Note: the PDK is modified. The flow below ran on IHP SG13G2 with a modified .lib file, in which the cells' delays, pin capacitances and power were randomly rescaled. The results are therefore not those of the original IHP SG13G2. The other PDK files (.lef, .gds, wire RC) are unchanged.

**src/rtl/automat_pkg.sv**
```systemverilog
// Types and coin values shared between the vending automat and the change dispenser.
package automat_pkg;

  typedef enum logic [2:0] {
    IDLE    = 3'd0,
    SELECT  = 3'd1,
    EJECT   = 3'd2,
    RELEASE = 3'd3,
    DONE    = 3'd4,
    FAULT   = 3'd5
  } state_e;

  localparam int unsigned COIN_HI  = 5;
  localparam int unsigned COIN_MID = 2;
  localparam int unsigned COIN_LO  = 1;

endpackage

```
**src/rtl/coin_select.sv**
```systemverilog
// Greedy coin picker: largest denomination not exceeding the remaining amount.
module coin_select
  import automat_pkg::*;
#(
  parameter int unsigned W     = 4,
  parameter int unsigned D_HI  = COIN_HI,
  parameter int unsigned D_MID = COIN_MID,
  parameter int unsigned D_LO  = COIN_LO
) (
  input  logic [W-1:0] remaining_i,
  output logic [2:0]   sel_o,
  output logic [W-1:0] denom_o
);

  localparam logic [W-1:0] HI_W  = W'(D_HI);
  localparam logic [W-1:0] MID_W = W'(D_MID);
  localparam logic [W-1:0] LO_W  = W'(D_LO);

  // sel_o is {hi, mid, lo}; LO is the fallback since D_LO is 1
  always_comb begin
    sel_o   = 3'b001;
    denom_o = LO_W;
    if (remaining_i >= HI_W) begin
      sel_o   = 3'b100;
      denom_o = HI_W;
    end else if (remaining_i >= MID_W) begin
      sel_o   = 3'b010;
      denom_o = MID_W;
    end
  end

endmodule

```
**src/rtl/change_dispenser.sv**
```systemverilog
// Pays out a change amount one coin at a time over a 4-phase eject/ack handshake.
//   state   | meaning
//   IDLE    | waiting for a change amount, rest_ready high
//   SELECT  | pick the next coin and register its eject bit
//   EJECT   | eject held, waiting for coin_ack high
//   RELEASE | coin paid, waiting for coin_ack low
//   DONE    | one-cycle completion pulse
//   FAULT   | ack timeout, sticky until clr_fault
module change_dispenser
  import automat_pkg::*;
#(
  parameter int unsigned W       = 4,
  parameter int unsigned D_HI    = COIN_HI,
  parameter int unsigned D_MID   = COIN_MID,
  parameter int unsigned D_LO    = COIN_LO,
  parameter int unsigned TIMEOUT = 255
) (
  input  logic         clk,
  input  logic         rst_n,
  input  logic         rest_valid,
  input  logic [W-1:0] rest,
  output logic         rest_ready,
  input  logic         coin_ack,
  output logic         eject_hi,
  output logic         eject_mid,
  output logic         eject_lo,
  output logic         busy,
  output logic         done,
  output logic         fault,
  input  logic         clr_fault,
  output logic [W-1:0] remaining
);

  localparam int unsigned TW = $clog2(TIMEOUT + 1);
  localparam logic [TW-1:0] T_MAX = TW'(TIMEOUT);

  state_e         state_q, state_d;
  logic [W-1:0]   rem_q, rem_d;
  logic [TW-1:0]  timer_q, timer_d;
  logic [2:0]     eject_q, eject_d;
  logic [2:0]     sel;
  logic [W-1:0]   denom;

  coin_select #(
    .W     (W),
    .D_HI  (D_HI),
    .D_MID (D_MID),
    .D_LO  (D_LO)
  ) u_coin_select (
    .remaining_i (rem_q),
    .sel_o       (sel),
    .denom_o     (denom)
  );

  always_ff @(posedge clk or negedge rst_n) begin
    if (!rst_n) begin
      state_q <= IDLE;
      rem_q   <= '0;
      timer_q <= '0;
      eject_q <= '0;
    end else begin
      state_q <= state_d;
      rem_q   <= rem_d;
      timer_q <= timer_d;
      eject_q <= eject_d;
    end
  end

  // rem_q is stable through EJECT, so denom still matches the coin being ejected
  always_comb begin
    state_d = state_q;
    rem_d   = rem_q;
    timer_d = timer_q;
    eject_d = eject_q;
    case (state_q)
      IDLE: begin
        if (rest_valid) begin
          rem_d   = rest;
          state_d = (rest == '0) ? DONE : SELECT;
        end
      end
      SELECT: begin
        eject_d = sel;
        timer_d = '0;
        state_d = EJECT;
      end
      EJECT: begin
        timer_d = timer_q + 1'b1;
        if (coin_ack) begin
          rem_d   = rem_q - denom;
          eject_d = '0;
          timer_d = '0;
          state_d = RELEASE;
        end else if (timer_q == T_MAX) begin
          eject_d = '0;
          state_d = FAULT;
        end
      end
      RELEASE: begin
        timer_d = timer_q + 1'b1;
        if (!coin_ack) begin
          state_d = (rem_q == '0) ? DONE : SELECT;
        end else if (timer_q == T_MAX) begin
          state_d = FAULT;
        end
      end
      DONE: begin
        state_d = IDLE;
      end
      FAULT: begin
        if (clr_fault) begin
          rem_d   = '0;
          state_d = IDLE;
        end
      end
      default: begin
        eject_d = '0;
        state_d = IDLE;
      end
    endcase
  end

  assign rest_ready = (state_q == IDLE);
  assign busy       = (state_q != IDLE);
  assign done       = (state_q == DONE);
  assign fault      = (state_q == FAULT);
  assign eject_hi   = eject_q[2];
  assign eject_mid  = eject_q[1];
  assign eject_lo   = eject_q[0];
  assign remaining  = rem_q;

endmodule
```
**config.mk**
```make
export PLATFORM = ihp-sg13g2
export DESIGN_NAME = change_dispenser
export DESIGN_NICKNAME = d
export VERILOG_FILES = /design/src/rtl/automat_pkg.sv /design/src/rtl/coin_select.sv /design/src/rtl/change_dispenser.sv
export SDC_FILE = /design/constraint.sdc
export NUM_CORES = 1
export LEC_CHECK = 0
export ABC_AREA = 1
export BUFFER_PORTS_ARGS = -buffer_cell sg13g2_buf_2
export CAP_MARGIN = 20
export CORE_AREA = 20 20 115 118
export CTS_CLUSTER_SIZE = 7
export DETAILED_ROUTE_END_ITERATION = 10
export DIE_AREA = 0 0 135 138
export GPL_TIMING_DRIVEN = 0
export LIB_FILES = /design/modified/sg13g2_stdcell_typ_1p20V_25C.lib
export PLACE_DENSITY = 0.42
export SLEW_MARGIN = 20
export SYNTH_ARGS = -nofsm -noshare
export SYNTH_HDL_FRONTEND = slang
export SYNTH_HIERARCHICAL = 1
export SYNTH_SLANG_ARGS = --single-unit
```
**constraint.sdc**
```tcl
create_clock -name clk -period 2.2 [get_ports clk]
set_input_delay 0.22 -clock clk [delete_from_list [all_inputs] [get_ports clk]]
set_output_delay 0.22 -clock clk [all_outputs]
set_load 0.01 [all_outputs]
```
**ihp-sg13g2_excerpts/config.mk**
```make
# From ihp-sg13g2/config.mk (excerpt)
# The design's config.mk overrides what is set with ?=.
export DONT_USE_CELLS += \
sg13g2_lgcp_1 \
sg13g2_sighold \
sg13g2_slgcp_1 \
sg13g2_dfrbp_2
export IO_PLACER_V ?= Metal2
export IO_PLACER_H ?= Metal3
export MIN_ROUTING_LAYER    ?= Metal2
export MAX_ROUTING_LAYER    ?= Metal5
```
**ihp-sg13g2_excerpts/tech.lef**
```lef
# From ihp-sg13g2/lef/sg13g2_tech.lef (excerpt)
LAYER Metal2
  TYPE ROUTING ;
  DIRECTION VERTICAL ;
  PITCH 0.48 ;
  WIDTH 0.20 ;
END Metal2
LAYER Metal3
  TYPE ROUTING ;
  DIRECTION HORIZONTAL ;
  PITCH 0.42 ;
  WIDTH 0.20 ;
END Metal3
LAYER Metal4
  TYPE ROUTING ;
  DIRECTION VERTICAL ;
  PITCH 0.48 ;
  WIDTH 0.20 ;
END Metal4
LAYER Metal5
  TYPE ROUTING ;
  DIRECTION HORIZONTAL ;
  PITCH 0.42 ;
  WIDTH 0.20 ;
END Metal5
# From ihp-sg13g2/lef/sg13g2_stdcell.lef (excerpt)
SITE CoreSite
  CLASS CORE ;
  SIZE 0.48 BY 3.78 ;
END CoreSite
```
**ihp-sg13g2_excerpts/setRC.tcl**
```tcl
# From ihp-sg13g2/setRC.tcl (excerpt)
# kohm/um and pF/um, for estimates until the routed wires are extracted.
set_layer_rc -layer Metal2 -resistance 2.53519E-03 -capacitance 1.69121E-04
set_layer_rc -layer Metal3 -resistance 1.54329E-03 -capacitance 1.82832E-04
set_layer_rc -layer Metal4 -resistance 6.31424E-04 -capacitance 1.66454E-04
set_layer_rc -layer Metal5 -resistance 6.84051E-04 -capacitance 8.57431E-05
set_wire_rc -signal -resistance 2.07259E-03 -capacitance 1.73072E-04
set_wire_rc -clock -resistance 2.48603E-03 -capacitance 1.44812E-04
```
**ihp-sg13g2_excerpts/modified/cells.lib**
```liberty
/* Modified .lib (not the original IHP SG13G2 values) */
/* An excerpt, not the whole library; the values are the modified ones that the flow read. Cells:
   for some kinds of gate, the type with the most total area after synthesis (run 1). Some cells of
   the worst setup path after layout (run 1) are included. Delay tables are given for some arcs of
   that path, cut to the rows and columns near its slews and loads. Where several tables fit an
   arc's edges, the slowest sets its delay; tables that set no delay on this path are left out.
   Further tables are examples, with their first few index points only. Other cells, attributes and
   tables are omitted. */
/* /design/modified/sg13g2_stdcell_typ_1p20V_25C.lib (modified) */
library (sg13g2_stdcell_typ_1p20V_25C) {
  delay_model : table_lookup;
  capacitive_load_unit (1,pf);
  leakage_power_unit : "1pW";
  time_unit : "1ns";
  voltage_unit : "1V";
  nom_voltage : 1.2;
  power_lut_template (POWER_7x7ds1) {
    variable_1 : input_transition_time;
    variable_2 : total_output_net_capacitance;
  }
  lu_table_template (TIMING_DELAY_7x7ds1) {
    variable_1 : input_net_transition;
    variable_2 : total_output_net_capacitance;
  }
  power_lut_template (passive_POWER_7x1ds1) {
    variable_1 : input_transition_time;
  }
  cell (sg13g2_a21oi_1) {
    area : 9.072;
    cell_leakage_power : 58.3833;
    pin (Y) {
      direction : "output";
      function : "!((A1*A2)+B1)";
      timing () {
        related_pin : "A1";
        timing_sense : negative_unate;
        timing_type : combinational;
        cell_rise (TIMING_DELAY_7x7ds1) {
          index_1 ("0.0186, 0.0966");
          index_2 ("0.001, 0.0234");
          values ( \
            "0.0769327, 0.293073", \
            "0.119142, 0.346306" \
          );
        }
      }
    }
    pin (A1) {
      direction : "input";
      capacitance : 0.00352629;
    }
    pin (A2) {
      direction : "input";
      capacitance : 0.0035679;
    }
    pin (B1) {
      direction : "input";
      capacitance : 0.0033676;
    }
  }
  cell (sg13g2_and2_1) {
    area : 9.072;
    cell_leakage_power : 94.9509;
    pin (X) {
      direction : "output";
      function : "(A*B)";
      timing () {
        related_pin : "A";
        timing_sense : positive_unate;
        timing_type : combinational;
        cell_rise (TIMING_DELAY_7x7ds1) {
          index_1 ("0.0186, 0.0966, 0.174");
          index_2 ("0.001, 0.0234");
          values ( \
            "0.0948054, 0.193167", \
            "0.140837, 0.24059", \
            "0.171044, 0.271979" \
          );
        }
      }
    }
    pin (A) {
      direction : "input";
      capacitance : 0.00264426;
    }
    pin (B) {
      direction : "input";
      capacitance : 0.00263756;
    }
  }
  cell (sg13g2_buf_1) {
    area : 7.2576;
    cell_leakage_power : 62.8807;
    pin (X) {
      direction : "output";
      function : "A";
      timing () {
        related_pin : "A";
        timing_sense : positive_unate;
        timing_type : combinational;
        cell_fall (TIMING_DELAY_7x7ds1) {
          index_1 ("0.0186, 0.0966, 0.174");
          index_2 ("0.0234, 0.039");
          values ( \
            "0.149968, 0.198456", \
            "0.197569, 0.246148", \
            "0.227215, 0.275946" \
          );
        }
      }
    }
    pin (A) {
      direction : "input";
      capacitance : 0.00244446;
    }
  }
  cell (sg13g2_dfrbpq_1) {
    area : 48.9888;
    cell_leakage_power : 326.73;
    pin (Q) {
      direction : "output";
      function : "IQ";
      timing () {
        related_pin : "CLK";
        timing_sense : non_unate;
        timing_type : rising_edge;
        cell_fall (TIMING_DELAY_7x7ds1) {
          index_1 ("0.0186, 0.0966");
          index_2 ("0.001, 0.0234");
          values ( \
            "0.161999, 0.219574", \
            "0.201489, 0.259196" \
          );
        }
      }
    }
    pin (CLK) {
      direction : "input";
      capacitance : 0.00307434;
      internal_power () {
        rise_power (passive_POWER_7x1ds1) {
          index_1 ("0.0186, 0.0966, 0.174");
          values ( \
            "0.0129248, 0.0124728, 0.0125037" \
          );
        }
      }
    }
    pin (D) {
      direction : "input";
      capacitance : 0.00157578;
    }
    pin (RESET_B) {
      direction : "input";
      capacitance : 0.00564619;
    }
    ff (IQ,IQN) {
      clear : "RESET_B'";
      clocked_on : "CLK";
      next_state : "D";
    }
  }
  cell (sg13g2_inv_1) {
    area : 5.4432;
    cell_leakage_power : 64.2633;
    pin (Y) {
      direction : "output";
      function : "!(A)";
      timing () {
        related_pin : "A";
        timing_sense : negative_unate;
        timing_type : combinational;
        cell_rise (TIMING_DELAY_7x7ds1) {
          index_1 ("0.0186, 0.0966, 0.174");
          index_2 ("0.001, 0.0234");
          values ( \
            "0.0335205, 0.138382", \
            "0.0649284, 0.207628", \
            "0.0806187, 0.262479" \
          );
        }
      }
    }
    pin (A) {
      direction : "input";
      capacitance : 0.00318287;
    }
  }
  cell (sg13g2_mux2_1) {
    area : 18.144;
    cell_leakage_power : 199.535;
    pin (X) {
      direction : "output";
      function : "(!S*A0)+(S*A1)";
      timing () {
        related_pin : "A1";
        timing_sense : positive_unate;
        timing_type : combinational;
        cell_rise (TIMING_DELAY_7x7ds1) {
          index_1 ("0.174, 0.3294");
          index_2 ("0.001, 0.0234");
          values ( \
            "0.122494, 0.195993", \
            "0.152141, 0.230792" \
          );
        }
      }
    }
    pin (A0) {
      direction : "input";
      capacitance : 0.00233566;
    }
    pin (A1) {
      direction : "input";
      capacitance : 0.00242307;
    }
    pin (S) {
      direction : "input";
      capacitance : 0.00424226;
    }
  }
  cell (sg13g2_nand2_1) {
    area : 7.2576;
    cell_leakage_power : 70.6837;
    pin (Y) {
      direction : "output";
      function : "!(A*B)";
      timing () {
        related_pin : "A";
        timing_sense : negative_unate;
        timing_type : combinational;
        cell_fall (TIMING_DELAY_7x7ds1) {
          index_1 ("0.0186, 0.0966, 0.174");
          index_2 ("0.001, 0.0234");
          values ( \
            "0.0476359, 0.196144", \
            "0.0836313, 0.261646", \
            "0.103921, 0.317893" \
          );
        }
      }
      internal_power () {
        related_pin : "B";
        rise_power (POWER_7x7ds1) {
          index_1 ("0.0186, 0.0966, 0.174");
          index_2 ("0.001, 0.0234, 0.039");
          values ( \
            "0.00235932, 0.00253777, 0.00250792", \
            "0.00217481, 0.00237313, 0.00237941", \
            "0.00231552, 0.00229854, 0.00234342" \
          );
        }
      }
    }
    pin (A) {
      direction : "input";
      capacitance : 0.00222217;
    }
    pin (B) {
      direction : "input";
      capacitance : 0.00229315;
    }
  }
  cell (sg13g2_nor2_1) {
    area : 7.2576;
    cell_leakage_power : 49.7541;
    pin (Y) {
      direction : "output";
      function : "!(A+B)";
      internal_power () {
        related_pin : "B";
        rise_power (POWER_7x7ds1) {
          index_1 ("0.0186, 0.0966");
          index_2 ("0.001, 0.0234, 0.039");
          values ( \
            "0.00341378, 0.00405229, 0.00405612", \
            "0.00328629, 0.00366519, 0.00371947" \
          );
        }
      }
    }
    pin (A) {
      direction : "input";
      capacitance : 0.00237173;
    }
    pin (B) {
      direction : "input";
      capacitance : 0.00227687;
    }
  }
  cell (sg13g2_nor2b_1) {
    area : 9.072;
    pin (Y) {
      direction : "output";
      function : "!(A+!B_N)";
      timing () {
        related_pin : "A";
        timing_sense : negative_unate;
        timing_type : combinational;
        cell_rise (TIMING_DELAY_7x7ds1) {
          index_1 ("0.0186, 0.0966");
          index_2 ("0.001, 0.0234, 0.039");
          values ( \
            "0.0568684, 0.270622, 0.415792", \
            "0.0937891, 0.32741, 0.472765" \
          );
        }
      }
    }
    pin (A) {
      direction : "input";
      capacitance : 0.00228031;
    }
    pin (B_N) {
      direction : "input";
      capacitance : 0.00176743;
    }
  }
  cell (sg13g2_o21ai_1) {
    area : 9.072;
    cell_leakage_power : 73.4512;
    pin (Y) {
      direction : "output";
      function : "!((A1+A2)*B1)";
      timing () {
        related_pin : "A1";
        timing_sense : negative_unate;
        timing_type : combinational;
        cell_rise (TIMING_DELAY_7x7ds1) {
          index_1 ("0.0186, 0.0966, 0.174");
          index_2 ("0.001, 0.0234, 0.039");
          values ( \
            "0.0975886, 0.326495, 0.483237", \
            "0.139209, 0.373807, 0.530961", \
            "0.166271, 0.414297, 0.572027" \
          );
        }
      }
    }
    pin (A1) {
      direction : "input";
      capacitance : 0.00374242;
    }
    pin (A2) {
      direction : "input";
      capacitance : 0.00370807;
    }
    pin (B1) {
      direction : "input";
      capacitance : 0.00356269;
    }
  }
  cell (sg13g2_tielo) {
    area : 7.2576;
    cell_leakage_power : 48.5923;
    pin (L_LO) {
      direction : "output";
      function : "0";
    }
  }
  cell (sg13g2_xnor2_1) {
    area : 14.5152;
    cell_leakage_power : 183.081;
    pin (Y) {
      direction : "output";
      function : "!(A^B)";
      timing () {
        related_pin : "B";
        timing_sense : positive_unate;
        timing_type : combinational;
        when : "A";
        cell_rise (TIMING_DELAY_7x7ds1) {
          index_1 ("0.0186, 0.0966");
          index_2 ("0.001, 0.0234");
          values ( \
            "0.0782827, 0.15513", \
            "0.115381, 0.193961" \
          );
        }
      }
    }
    pin (A) {
      direction : "input";
      capacitance : 0.00466609;
    }
    pin (B) {
      direction : "input";
      capacitance : 0.0042233;
    }
  }
}
```
(results with the modified .lib)
== Use of the excerpt's cells after synthesis (run 1) ==
{| class="wikitable"
|+ Instances and area
! library cell !! number !! area of all instances (µm²)
|-
| dfrbpq_1 || 18 || 881.8
|-
| nand2_1 || 28 || 203.2
|-
| nor2_1 || 16 || 116.1
|-
| inv_1 || 21 || 114.3
|-
| o21ai_1 || 11 || 99.8
|-
| nor2b_1 || 9 || 81.6
|-
| a21oi_1 || 8 || 72.6
|-
| xnor2_1 || 4 || 58.1
|-
| mux2_1 || 2 || 36.3
|-
| buf_1 || 3 || 21.8
|-
| and2_1 || 2 || 18.1
|-
| tielo || 1 || 7.3
|-
| other types (14) || 44 || 479.0
|-
| total || 167 || 2189.9
|}

== Slew, load and delay along the final worst setup path (run 1) ==
Extracted parasitics: loads include the wires, and delays are computed at the effective capacitance, not at the whole load.

* Path type: register -> register
* Launch clock arrival: 0.2797 ns

{| class="wikitable"
|+ Arc by arc
! library cell !! timing arc !! transitions !! input wire delay (ns) !! input slew (ns) !! output load (pF) !! arc delay (ns)
|-
| dfrbpq_1 || CLK->Q || rise->fall || 0.0000 || 0.0589 || 0.0141 || 0.2160
|-
| buf_1 || A->X || fall->fall || 0.0002 || 0.0539 || 0.0281 || 0.1861
|-
| nor3_1 || A->Y || fall->rise || 0.0003 || 0.1293 || 0.0072 || 0.2657
|-
| mux2_1 || A1->X || rise->rise || 0.0001 || 0.2174 || 0.0120 || 0.1677
|-
| xnor2_1 || B->Y || rise->rise || 0.0002 || 0.0661 || 0.0063 || 0.1194
|-
| nand2_1 || A->Y || rise->fall || 0.0000 || 0.0986 || 0.0069 || 0.1313
|-
| nand2_1 || A->Y || fall->rise || 0.0000 || 0.1015 || 0.0086 || 0.1170
|-
| nand2_1 || A->Y || rise->fall || 0.0001 || 0.0916 || 0.0056 || 0.1171
|-
| nand2_1 || A->Y || fall->rise || 0.0000 || 0.0872 || 0.0052 || 0.0898
|-
| xnor2_1 || B->Y || rise->fall || 0.0000 || 0.0688 || 0.0032 || 0.0788
|-
| nor2b_1 || A->Y || fall->rise || 0.0000 || 0.0522 || 0.0033 || 0.0954
|-
| nor2b_1 || A->Y || rise->fall || 0.0000 || 0.0831 || 0.0030 || 0.0741
|-
| nor2b_1 || A->Y || fall->rise || 0.0000 || 0.0470 || 0.0026 || 0.0861
|}

* Arrival time: 2.0251 ns
* Data required time: 2.3495 ns
* Slack: 0.3244 ns

(results with the modified .lib)
==> results.py, run 1 <==
metrics = {
    "worst_setup_path": {
        "reg2reg_depth": 12,
        "start_kind": "flip-flop",
        "critPathCaptureType": "flip-flop",
        "crit_path_max_incr_delay_ps": 270,
        "type_of_the_worst_setup_path": "flip-flop to flip-flop",
        "rr_startpoint": "remaining[1]",
        "worst_path_cell_with_the_longest_stage_delay": "nor3_1",
        "critical_path.max_fanout": 8,
        "regToRegEndpoint": "remaining[3]",
        "most_common_cell_on_crit_path": "nand2_1",
        "worst-endpoint-required_ps": 2350,
        "ff2ff_setup_slack_ps": 320,
        "worst_ep_arrival_time_ps": 2030,
        "cp_cell_sequence": "buf_1 > nor3_1 > mux2_1 > xnor2_1 > nand2_1 > nand2_1 > nand2_1 > nand2_1 > xnor2_1 > nor2b_1 > nor2b_1 > nor2b_1",
    },
    "power": {
        "power.switching_uw": 559,
        "clockPowerShare_pct": 11.3,
        "seqPwrFrac_pct": 41.7,
        "cellPowerDensity_mw_per_mm2": 757,
        "sw_ratio_pct": 29.9,
        "p_leak_nw": 338,
        "power.share.combinational_pct": 47.0,
        "design_internal_power_mw": 1.31,
        "worst_ir_drop_vdd_uv": 5040,
    },
    "place": {
        "gpl.final_weighted_congestion": 0.499,
        "place.detailed.hpwl_um": 3160,
        "place.port_buffers": 19,
    },
    "clocking": {
        "hold_buffers": 0,
        "clk_transition_reported_paths_ps": 60,
        "clk_root_buffer_cell": "buf_4",
        "cts.sinks": 18,
        "cts_buffers": 5,
        "clock_path_buffers": 2,
        "postCtsResizedCells": 0,
        "tritoncts_clock_tree": "done",
        "cts_setup_buffers": 0,
        "htreeDepth": 2,
        "insertion_delay_ps": 280,
    },
    "floorplanning": {
        "initial_utilization_pct": 24.5,
        "pin_count": 20,
        "core_region_area_mm2": 0.00894,
        "die_area_mm2": 0.0186,
        "die_height_um": 138,
        "dieWidth_um": 135,
        "num_rows": 25,
        "n_tap_cell": 0,
    },
    "global_routing": {
        "grt_max_degree": 9,
        "grtUsageTotal_pct": 3.09,
        "grt_pass1_vias": 1121,
        "grt_first_pass_wirelength_um": 6310,
        "antenna_found_initial": 0,
        "grt_overflow_total": 0,
    },
    "logic_synthesis": {
        "yosys.area.top_type_share_pct": 40.3,
        "synth_sequential_area_ratio_pct": 40.3,
        "synth-warning-count": 4,
        "synth.top_cells.by_count": "nand2_1, inv_1, dfrbpq_1",
        "syn_area_mm2": 0.00219,
        "nets_in_the_synthesized_netlist": 176,
        "post_synth_main_area_contributors": "dfrbpq_1, nand2_1, nor2_1, inv_1, o21ai_1",
        "synth_most_common_cell": "nand2_1",
        "post_synth.cell_area_avg_um2": 13.1,
        "yosys_register_bits": 18,
        "netlist.top_cell.by_area": "dfrbpq_1",
        "netlist-cell-type-count": 26,
        "synth_top_flop_cell": "dfrbpq_1",
        "cells_after_synthesis": 167,
    },
    "sta": {
        "final-hold-violation-count": 0,
        "final-max-slew-violation-count": 0,
        "setup_viol": 0,
        "clock.fmax_ghz": 0.533,
        "grt_setup_unrepaired": "no",
        "slew_headroom_pct": 77.5,
        "clock-skew-final_ps": 3.55,
        "finalCritPeriodShare_pct": 85.3,
        "timing_worst_slew_pin_value_ps": 564,
        "timing.final.crit_period_ps": 1880,
        "drv_fanout": 0,
        "tns_ps": 0,
    },
    "final_layout": {
        "areaGrowthSynthToFinish_pct": 12.7,
        "nNetsFinal": 205,
        "number_of_inserted_diodes": 0,
        "post_route_cells_drive_above_1_share_pct": 20.9,
        "utilization_pct": 27.6,
    },
    "worst_hold_path": {
        "worstHoldPathType": "input pin to asynchronous set/reset pin",
    },
    "drt": {
        "drt_first_iter_violations": 48,
        "route.detailed.drc": 0,
        "via_per_inst": 5.30,
        "dr.pass1.iters": 2,
        "routed_wl_um": 3910,
        "route.vias.total": 1038,
        "drt.antenna.violating_nets": 0,
        "drt-wirelength-per-cell_um": 20.0,
    },
    "job": {
        "cap_violations": 0,
    },
    "run_status": {
        "run_status": "finished clean",
    },
}
[metrics by stage]
stage / power, mW / setup slack (ps) / instances / hold slack, ps / cell area (µm²)
floorplan: 1.45 / 664 / 167 / 322 / 2190
global placement: 1.69 / 323 / 186 / 348 / 2360
detailed placement: 1.68 / 331 / 189 / 348 / 2380
CTS: 1.89 / 307 / 196 / 172 / 2470
global route: 2.02 / 3.48 / 196 / 156 / 2470
finish: 1.87 / 324 / 196 / 176 / 2470
[worst max-delay path: cells and delay by family (launching register included)]
kind	cells	cell delay [ps]
flip-flops	1	220
AND/OR/NAND/NOR	8	990
XOR/XNOR	2	200
multiplexers	1	170
buffers and inverters	1	190
[power by group through the flow]
| stage | Clock [mW] | Combinational, mW | Sequential (mW) |
|---|---|---|---|
| after detailed placement | 0 | 0.894 | 0.791 |
| after global routing | 0.233 | 0.997 | 0.788 |
| after global placement | 0 | 0.885 | 0.800 |
| after floorplan | 0 | 0.662 | 0.788 |
| after CTS | 0.216 | 0.896 | 0.782 |
| final | 0.211 | 0.878 | 0.778 |
[layer usage]
metal	wire, µm	global-route usage, %
Metal5	0	0
Metal2	2030	7.08
Metal4	0	0
Metal3	1880	5.41
[logic make-up (layout without fill, tap and decap cells)]
group / Yosys count / after routing / share of synthesized area (%)
DFF: 18 / 18 / 40.3
other: 1 / 1 / 0.331
xor gates and xnor gates: 6 / 6 / 3.98
muxes: 2 / 2 / 1.66
and+or+nand+nor: 89 / 89 / 35.8
AOI/OAI and AO/OA: 22 / 22 / 9.61
buffers and inverters: 29 / 58 / 8.37
[worst max path at each step]
stage	startpoint	endpoint	slack, ps	cells past startpoint
5_1_grt	remaining[1]	remaining[3]	3	12
6_report	remaining[1]	remaining[3]	320	12
3_5_place_dp	remaining[1]	remaining[3]	330	12
3_3_place_gp	state_q[1]	remaining[2]	320	9
2_1_floorplan	remaining[2]	remaining[3]	660	11
4_1_cts	remaining[1]	remaining[3]	310	12
[cells in the final DEF (no fill, tap or decap)]
master and n:
buf_4 5, nor4_1 1, nand2b_1 8, inv_1 23, nand2b_2 3, nor2b_1 9, o21ai_1 11, and2_1 2
nand2_2 3, nand3_1 7, xnor2_1 4, nor3_1 6, a21oi_1 8, buf_1 6, nor3_2 4, nor2_1 16
a22oi_1 1, inv_4 3, nor2_2 2, a21o_1 1, xor2_1 2, tielo 1, a221oi_1 1, mux2_1 2
inv_2 2, nand2_1 28, dfrbpq_1 18, buf_2 19
[flip-flops by register name (all words and copies together), names as in the netlist]
register	flops
timer_q	8
state_q	3
eject_q	3
remaining	4
[final cells by class]
class,count,area [µm²]
fill,644,6470
multi-input combinational,119,1120
sequential,18,882
timing repair buffer,22,194
inverter,26,161
clock buffer,5,72.6
buffer,3,21.8
clock inverter,2,10.9
tie,1,7.26
Note: power is estimated with default switching activity, not from simulation.
==> run 2, diff against run 1 <==
==> constraint.sdc (replaced) <==
create_clock -name clk -period 2 [get_ports clk]
set_input_delay 0.2 -clock clk [delete_from_list [all_inputs] [get_ports clk]]
set_output_delay 0.2 -clock clk [all_outputs]
set_load 0.01 [all_outputs]
(results with the modified .lib)
==> results.py, run 2 (synthesis gave the netlist of run 1 again) <==
metrics = {
    "final_layout": {
        "regMostFlops": "timer_q",
        "utilization_pct": 28.0,
        "areaGrowthSynthToFinish_pct": 14.3,
        "largest_register_ff_count": 8,
        "layout_common_cells": "nand2_1, inv_1, buf_2, dfrbpq_1, nor2_1",
        "finish.cell_count_without_fillers": 198,
        "nNetsFinal": 207,
        "number_of_inserted_diodes": 0,
        "mostFrequentLayoutCell": "nand2_1",
        "post_route_cells_drive_above_1_share_pct": 23.2,
        "design_area_mm2": 0.00250,
    },
    "drt": {
        "metal3_wl_post_dr_um": 1870,
        "metal2Wirelength_um": 2070,
        "dr.pass1.iters": 4,
        "drt-wirelength-per-cell_um": 20.0,
        "drt.antenna.violating_nets": 0,
        "route.detailed.drc": 0,
        "routed_wl_um": 3960,
        "detailroute.wirelength.metal4_um": 28,
        "drt_first_iter_violations": 42,
        "route.vias.total": 1053,
        "via_per_inst": 5.32,
    },
    "clocking": {
        "clock_path_buffers": 2,
        "hold_buffers": 0,
        "clk_root_buffer_cell": "buf_4",
        "insertion_delay_ps": 280,
        "tritoncts_clock_tree": "done",
        "cts.sinks": 18,
        "htreeDepth": 2,
        "cts_buffers": 5,
        "clk_transition_reported_paths_ps": 60,
    },
    "worst_hold_path": {
        "worstHoldPathType": "input pin to asynchronous set/reset pin",
    },
    "run_status": {
        "run_status": "finished clean",
    },
    "sta": {
        "grt_setup_unrepaired": "no",
        "clock.fmax_ghz": 0.592,
        "final-max-slew-violation-count": 0,
        "tns_ps": 0,
        "timing_worst_slew_pin_value_ps": 563,
        "finalCritPeriodShare_pct": 84.5,
        "drv_fanout": 0,
        "final.hold.worst_slack_ps": 159,
        "setup_viol": 0,
        "clock-skew-final_ps": 5.04,
        "slew_headroom_pct": 77.5,
        "final-hold-violation-count": 0,
        "timing.final.crit_period_ps": 1690,
        "final.setup.worst_slack_ps": 310,
    },
    "place": {
        "place.detailed.instances": 189,
        "placedInstanceArea_mm2": 0.00238,
        "place.port_buffers": 19,
        "place.detailed.hpwl_um": 3160,
        "gpl.final_weighted_congestion": 0.499,
        "pre_cts_ws_ps": 131,
    },
    "floorplanning": {
        "die_height_um": 138,
        "die_area_mm2": 0.0186,
        "dieWidth_um": 135,
        "initial_utilization_pct": 24.5,
        "pin_count": 20,
        "core_region_area_mm2": 0.00894,
        "num_rows": 25,
        "n_tap_cell": 0,
    },
    "global_routing": {
        "antenna_found_initial": 0,
        "grt_pass1_vias": 1121,
        "grt_max_degree": 9,
        "grt_overflow_total": 0,
        "grtUsageTotal_pct": 3.09,
        "grt_first_pass_wirelength_um": 6310,
    },
    "power": {
        "sw_ratio_pct": 30.1,
        "power.switching_uw": 629,
        "cellPowerDensity_mw_per_mm2": 836,
        "p_leak_nw": 336,
        "clockPowerShare_pct": 11.0,
        "design_internal_power_mw": 1.46,
        "worst_ir_drop_vdd_uv": 5630,
        "seqPwrFrac_pct": 41.1,
        "power.share.combinational_pct": 47.9,
        "total_power_mw": 2.09,
    },
    "worst_setup_path": {
        "worst_ep_arrival_time_ps": 1840,
        "start_kind": "flip-flop",
        "worst-endpoint-required_ps": 2150,
        "critPathCaptureType": "flip-flop",
        "type_of_the_worst_setup_path": "flip-flop to flip-flop",
        "critical_path.max_fanout": 8,
    },
    "job": {
        "cap_violations": 0,
    },
}
==> run 2: power by group through the flow <==
stage	Combinational, mW	Sequential, mW	Clock [mW]
detailed placement	0.984	0.870	0
finish	1.00	0.859	0.230
floorplan	0.729	0.867	0
global route	1.13	0.870	0.256
global placement	0.974	0.880	0
CTS	0.986	0.860	0.237
==> run 2: repair_timing <==
item / 4_1_cts / 5_1_grt
setup endpoints to repair: 0 / 5
setup buffers: 0 / 2
resized for setup: 0 / 5
==> run 2: critical path: stages, from the launching register on <==
cell,delay (ps)
dfrbpq_1,230
buf_2,180
nor2_1,100
nand2_1,60
mux2_1,110
nand2_1,120
nand2_2,100
nand2_2,110
nand2_2,80
nand2_1,100
xnor2_1,120
nor2b_1,100
nor2b_1,70
nor2b_1,80
==> run 2: final cells by class <==
type / count / area [µm²]
timing repair buffer: 24 / 210
multi-input combinational: 119 / 1140
clock buffer: 5 / 72.6
fill: 643 / 6430
sequential: 18 / 882
buffer: 3 / 21.8
tie: 1 / 7.26
clock inverter: 2 / 10.9
inverter: 26 / 161
==> run 2: final timing paths <==
kind	end	start	cells after the start	slack, ps
worst max-delay path	remaining[3]	remaining[1]	13	310
worst min-delay path	timer_q[3]	rst_n	1	160
worst max register to register	remaining[3]	remaining[1]	13	310
worst min register to register	eject_q[1]	eject_q[1]	2	360
max in group asynchronous	eject_q[2]	rst_n	2	1380
min in group clk	state_q[1]	coin_ack	3	260
==> run 2: routing by layer <==
metal | vias up | share of wire (%) | GRT usage [%]
Metal3 | 4 | 47 | 5.41
Metal1 | 600 | - | -
Metal2 | 449 | 52 | 7.08
Metal4 | 0 | 0.71 | 0
Metal5 | - | 0 | 0
==> run 3, diff against run 2 <==
--- a/config.mk
+++ b/config.mk
@@ -14,7 +14,7 @@
 export DIE_AREA = 0 0 135 138
 export GPL_TIMING_DRIVEN = 0
 export LIB_FILES = /design/modified/sg13g2_stdcell_typ_1p20V_25C.lib
-export PLACE_DENSITY = 0.42
+export PLACE_DENSITY = 0.44
 export SLEW_MARGIN = 20
 export SYNTH_ARGS = -nofsm -noshare
 export SYNTH_HDL_FRONTEND = slang
==> constraint.sdc (replaced) <==
create_clock -name clk -period 1.5 [get_ports clk]
set_input_delay 0.15 -clock clk [delete_from_list [all_inputs] [get_ports clk]]
set_output_delay 0.15 -clock clk [all_outputs]
set_load 0.01 [all_outputs]
(results with the modified .lib)
==> results.py, run 3 (synthesis gave the netlist of run 1 again) <==
metrics = {
    "run_status": {
        "run_status": "complete, but fails checks",
        "violations": "negative setup slack",
    },
    "final_layout": {
        "largest_register_ff_count": 8,
        "mostFrequentLayoutCell": "buf_1",
        "multi_input_area_mm2": 0.00124,
        "layout_filler_cell_count": 643,
        "nNetsFinal": 244,
        "regMostFlops": "timer_q",
        "area.sequential_um2": 898,
        "areaGrowthSynthToFinish_pct": 33.1,
        "layout_common_cells": "buf_1, inv_1, buf_2, nand2_1, nand2_2",
        "post_route_cells_drive_above_1_share_pct": 34.7,
        "number_of_inserted_diodes": 0,
    },
    "sta": {
        "slew_headroom_pct": 85.2,
        "final-max-slew-violation-count": 0,
        "timing.final.crit_period_ps": 1560,
        "finalCritPeriodShare_pct": 104,
        "final-hold-violation-count": 0,
        "tns_ps": -326,
        "clock.fmax_ghz": 0.639,
        "grt_setup_unrepaired": "yes",
        "clock-skew-final_ps": 14.1,
        "drv_fanout": 0,
        "setup_viol": 10,
        "final.setup.worst_slack_ps": -64.7,
        "timing_worst_slew_pin_value_ps": 371,
    },
    "job": {
        "cap_violations": 0,
    },
    "drt": {
        "routed_wl_um": 4500,
        "drt_first_iter_violations": 54,
        "dr.pass1.iters": 4,
        "drt.antenna.violating_nets": 0,
        "drt-wirelength-per-cell_um": 19.1,
        "route.detailed.drc": 0,
        "via_per_inst": 4.92,
        "route.vias.total": 1160,
    },
    "worst_setup_path": {
        "crit_buf_inv": 1,
        "critical_path.max_fanout": 7,
        "start_kind": "flip-flop",
        "crit_path_max_incr_delay_ps": 270,
        "worst_path_cell_with_the_longest_stage_delay": "nor3_2",
        "type_of_the_worst_setup_path": "flip-flop to flip-flop",
        "cp_cell_sequence": "inv_4 > nor3_2 > nand2_2 > nand2b_2 > a21oi_2 > nand2b_1 > nand2b_1",
        "worst_ep_arrival_time_ps": 1720,
        "worst-endpoint-required_ps": 1660,
        "most_common_cell_on_crit_path": "nand2b_1",
        "critical-path-top-delay-family": "simple AND/OR/NAND/NOR gates",
        "critPathCaptureType": "flip-flop",
    },
    "clocking": {
        "tritoncts_clock_tree": "done",
        "clk_transition_reported_paths_ps": 70,
        "cts.sinks": 18,
        "htreeDepth": 2,
        "cts_buffers": 5,
        "clk_root_buffer_cell": "buf_4",
        "hold_buffers": 0,
        "clock_path_buffers": 2,
        "insertion_delay_ps": 280,
    },
    "global_routing": {
        "grt_overflow_total": 0,
        "antenna_found_initial": 0,
        "grtUsageTotal_pct": 3.43,
        "grt_max_degree": 9,
        "grt_first_pass_wirelength_um": 7110,
        "grt_pass1_vias": 1261,
    },
    "power": {
        "worst_ir_drop_vdd_uv": 10600,
        "cellPowerDensity_mw_per_mm2": 1100,
        "p_leak_nw": 315,
        "total_power_mw": 3.20,
    },
    "floorplanning": {
        "dieWidth_um": 135,
        "initial_utilization_pct": 24.5,
        "core_region_area_mm2": 0.00894,
        "n_tap_cell": 0,
        "pin_count": 20,
        "die_height_um": 138,
        "num_rows": 25,
        "die_area_mm2": 0.0186,
    },
    "place": {
        "place.port_buffers": 19,
        "gpl.final_weighted_congestion": 0.499,
        "place.detailed.hpwl_um": 3170,
    },
    "worst_hold_path": {
        "worstHoldPathType": "input pin to asynchronous set/reset pin",
    },
}
[run 3: changes by cell type in the layout (fill, tap and decap cells not counted), sizes merged]
| cell | delta |
|---|---|
| buf | +38 |
[run 3: metal layers]
metal,track usage (%),part of all wire [%],routed length [µm]
Metal5,0,0,0
Metal2,8.04,56,2540
Metal4,0,0.24,11
Metal3,5.89,43,1960
[run 3: worst register-to-register path, stage delays in order, from the launching register on]
cell,delay (ps)
dfrbpq_2,230
inv_4,70
nor3_2,270
nand2_2,220
nand2b_2,240
a21oi_2,180
nand2b_1,160
nand2b_1,70
[run 3: worst paths after layout]
kind | start | end | slack, ps | cells after the start
max | state_q[1] | timer_q[5] | -60 | 7
min | rst_n | timer_q[6] | 110 | 1
max reg2reg | state_q[1] | timer_q[5] | -60 | 7
min reg2reg | eject_q[1] | eject_q[1] | 360 | 2
max in group asynchronous | rst_n | timer_q[1] | 910 | 2
min in group clk | coin_ack | state_q[1] | 210 | 3
[run 3: layout make-up]
cell class,instances,share of cell area (%)
multi-input cells,119,42.4
clock inverters,2,0.374
inverters,26,5.60
repair buffers,61,17.1
tie cells,1,0.249
clock buffers,6,2.74
plain buffers,3,0.747
flip-flops and latches,18,30.8
[run 3: power breakdown]
part	internal (mW)	switching, mW	total [mW]
combinational	0.969	0.748	1.72
clock	0.200	0.124	0.324
sequential	1.07	0.0968	1.16
[run 3: through the flow]
step | hold slack [ps] | setup WS (ps) | area [µm²] | instances | utilization (%)
2_1_floorplan | 252 | -2.14 | 2200 | 167 | -
5_1_grt | 99.5 | -262 | 2910 | 236 | 32.6
6_report | 115 | -64.7 | 2910 | 236 | 32.6
4_1_cts | 112 | -62.7 | 2720 | 220 | 30.4
3_5_place_dp | 349 | -324 | 2400 | 189 | 26.8
3_3_place_gp | 347 | -334 | 2380 | 186 | 26.6
[run 3: timing repair]
action,4_1_cts,5_1_grt
endpoints found under the setup margin,16,18
pin swaps,8,11
gates resized for setup,16,21
setup buffers,23,16
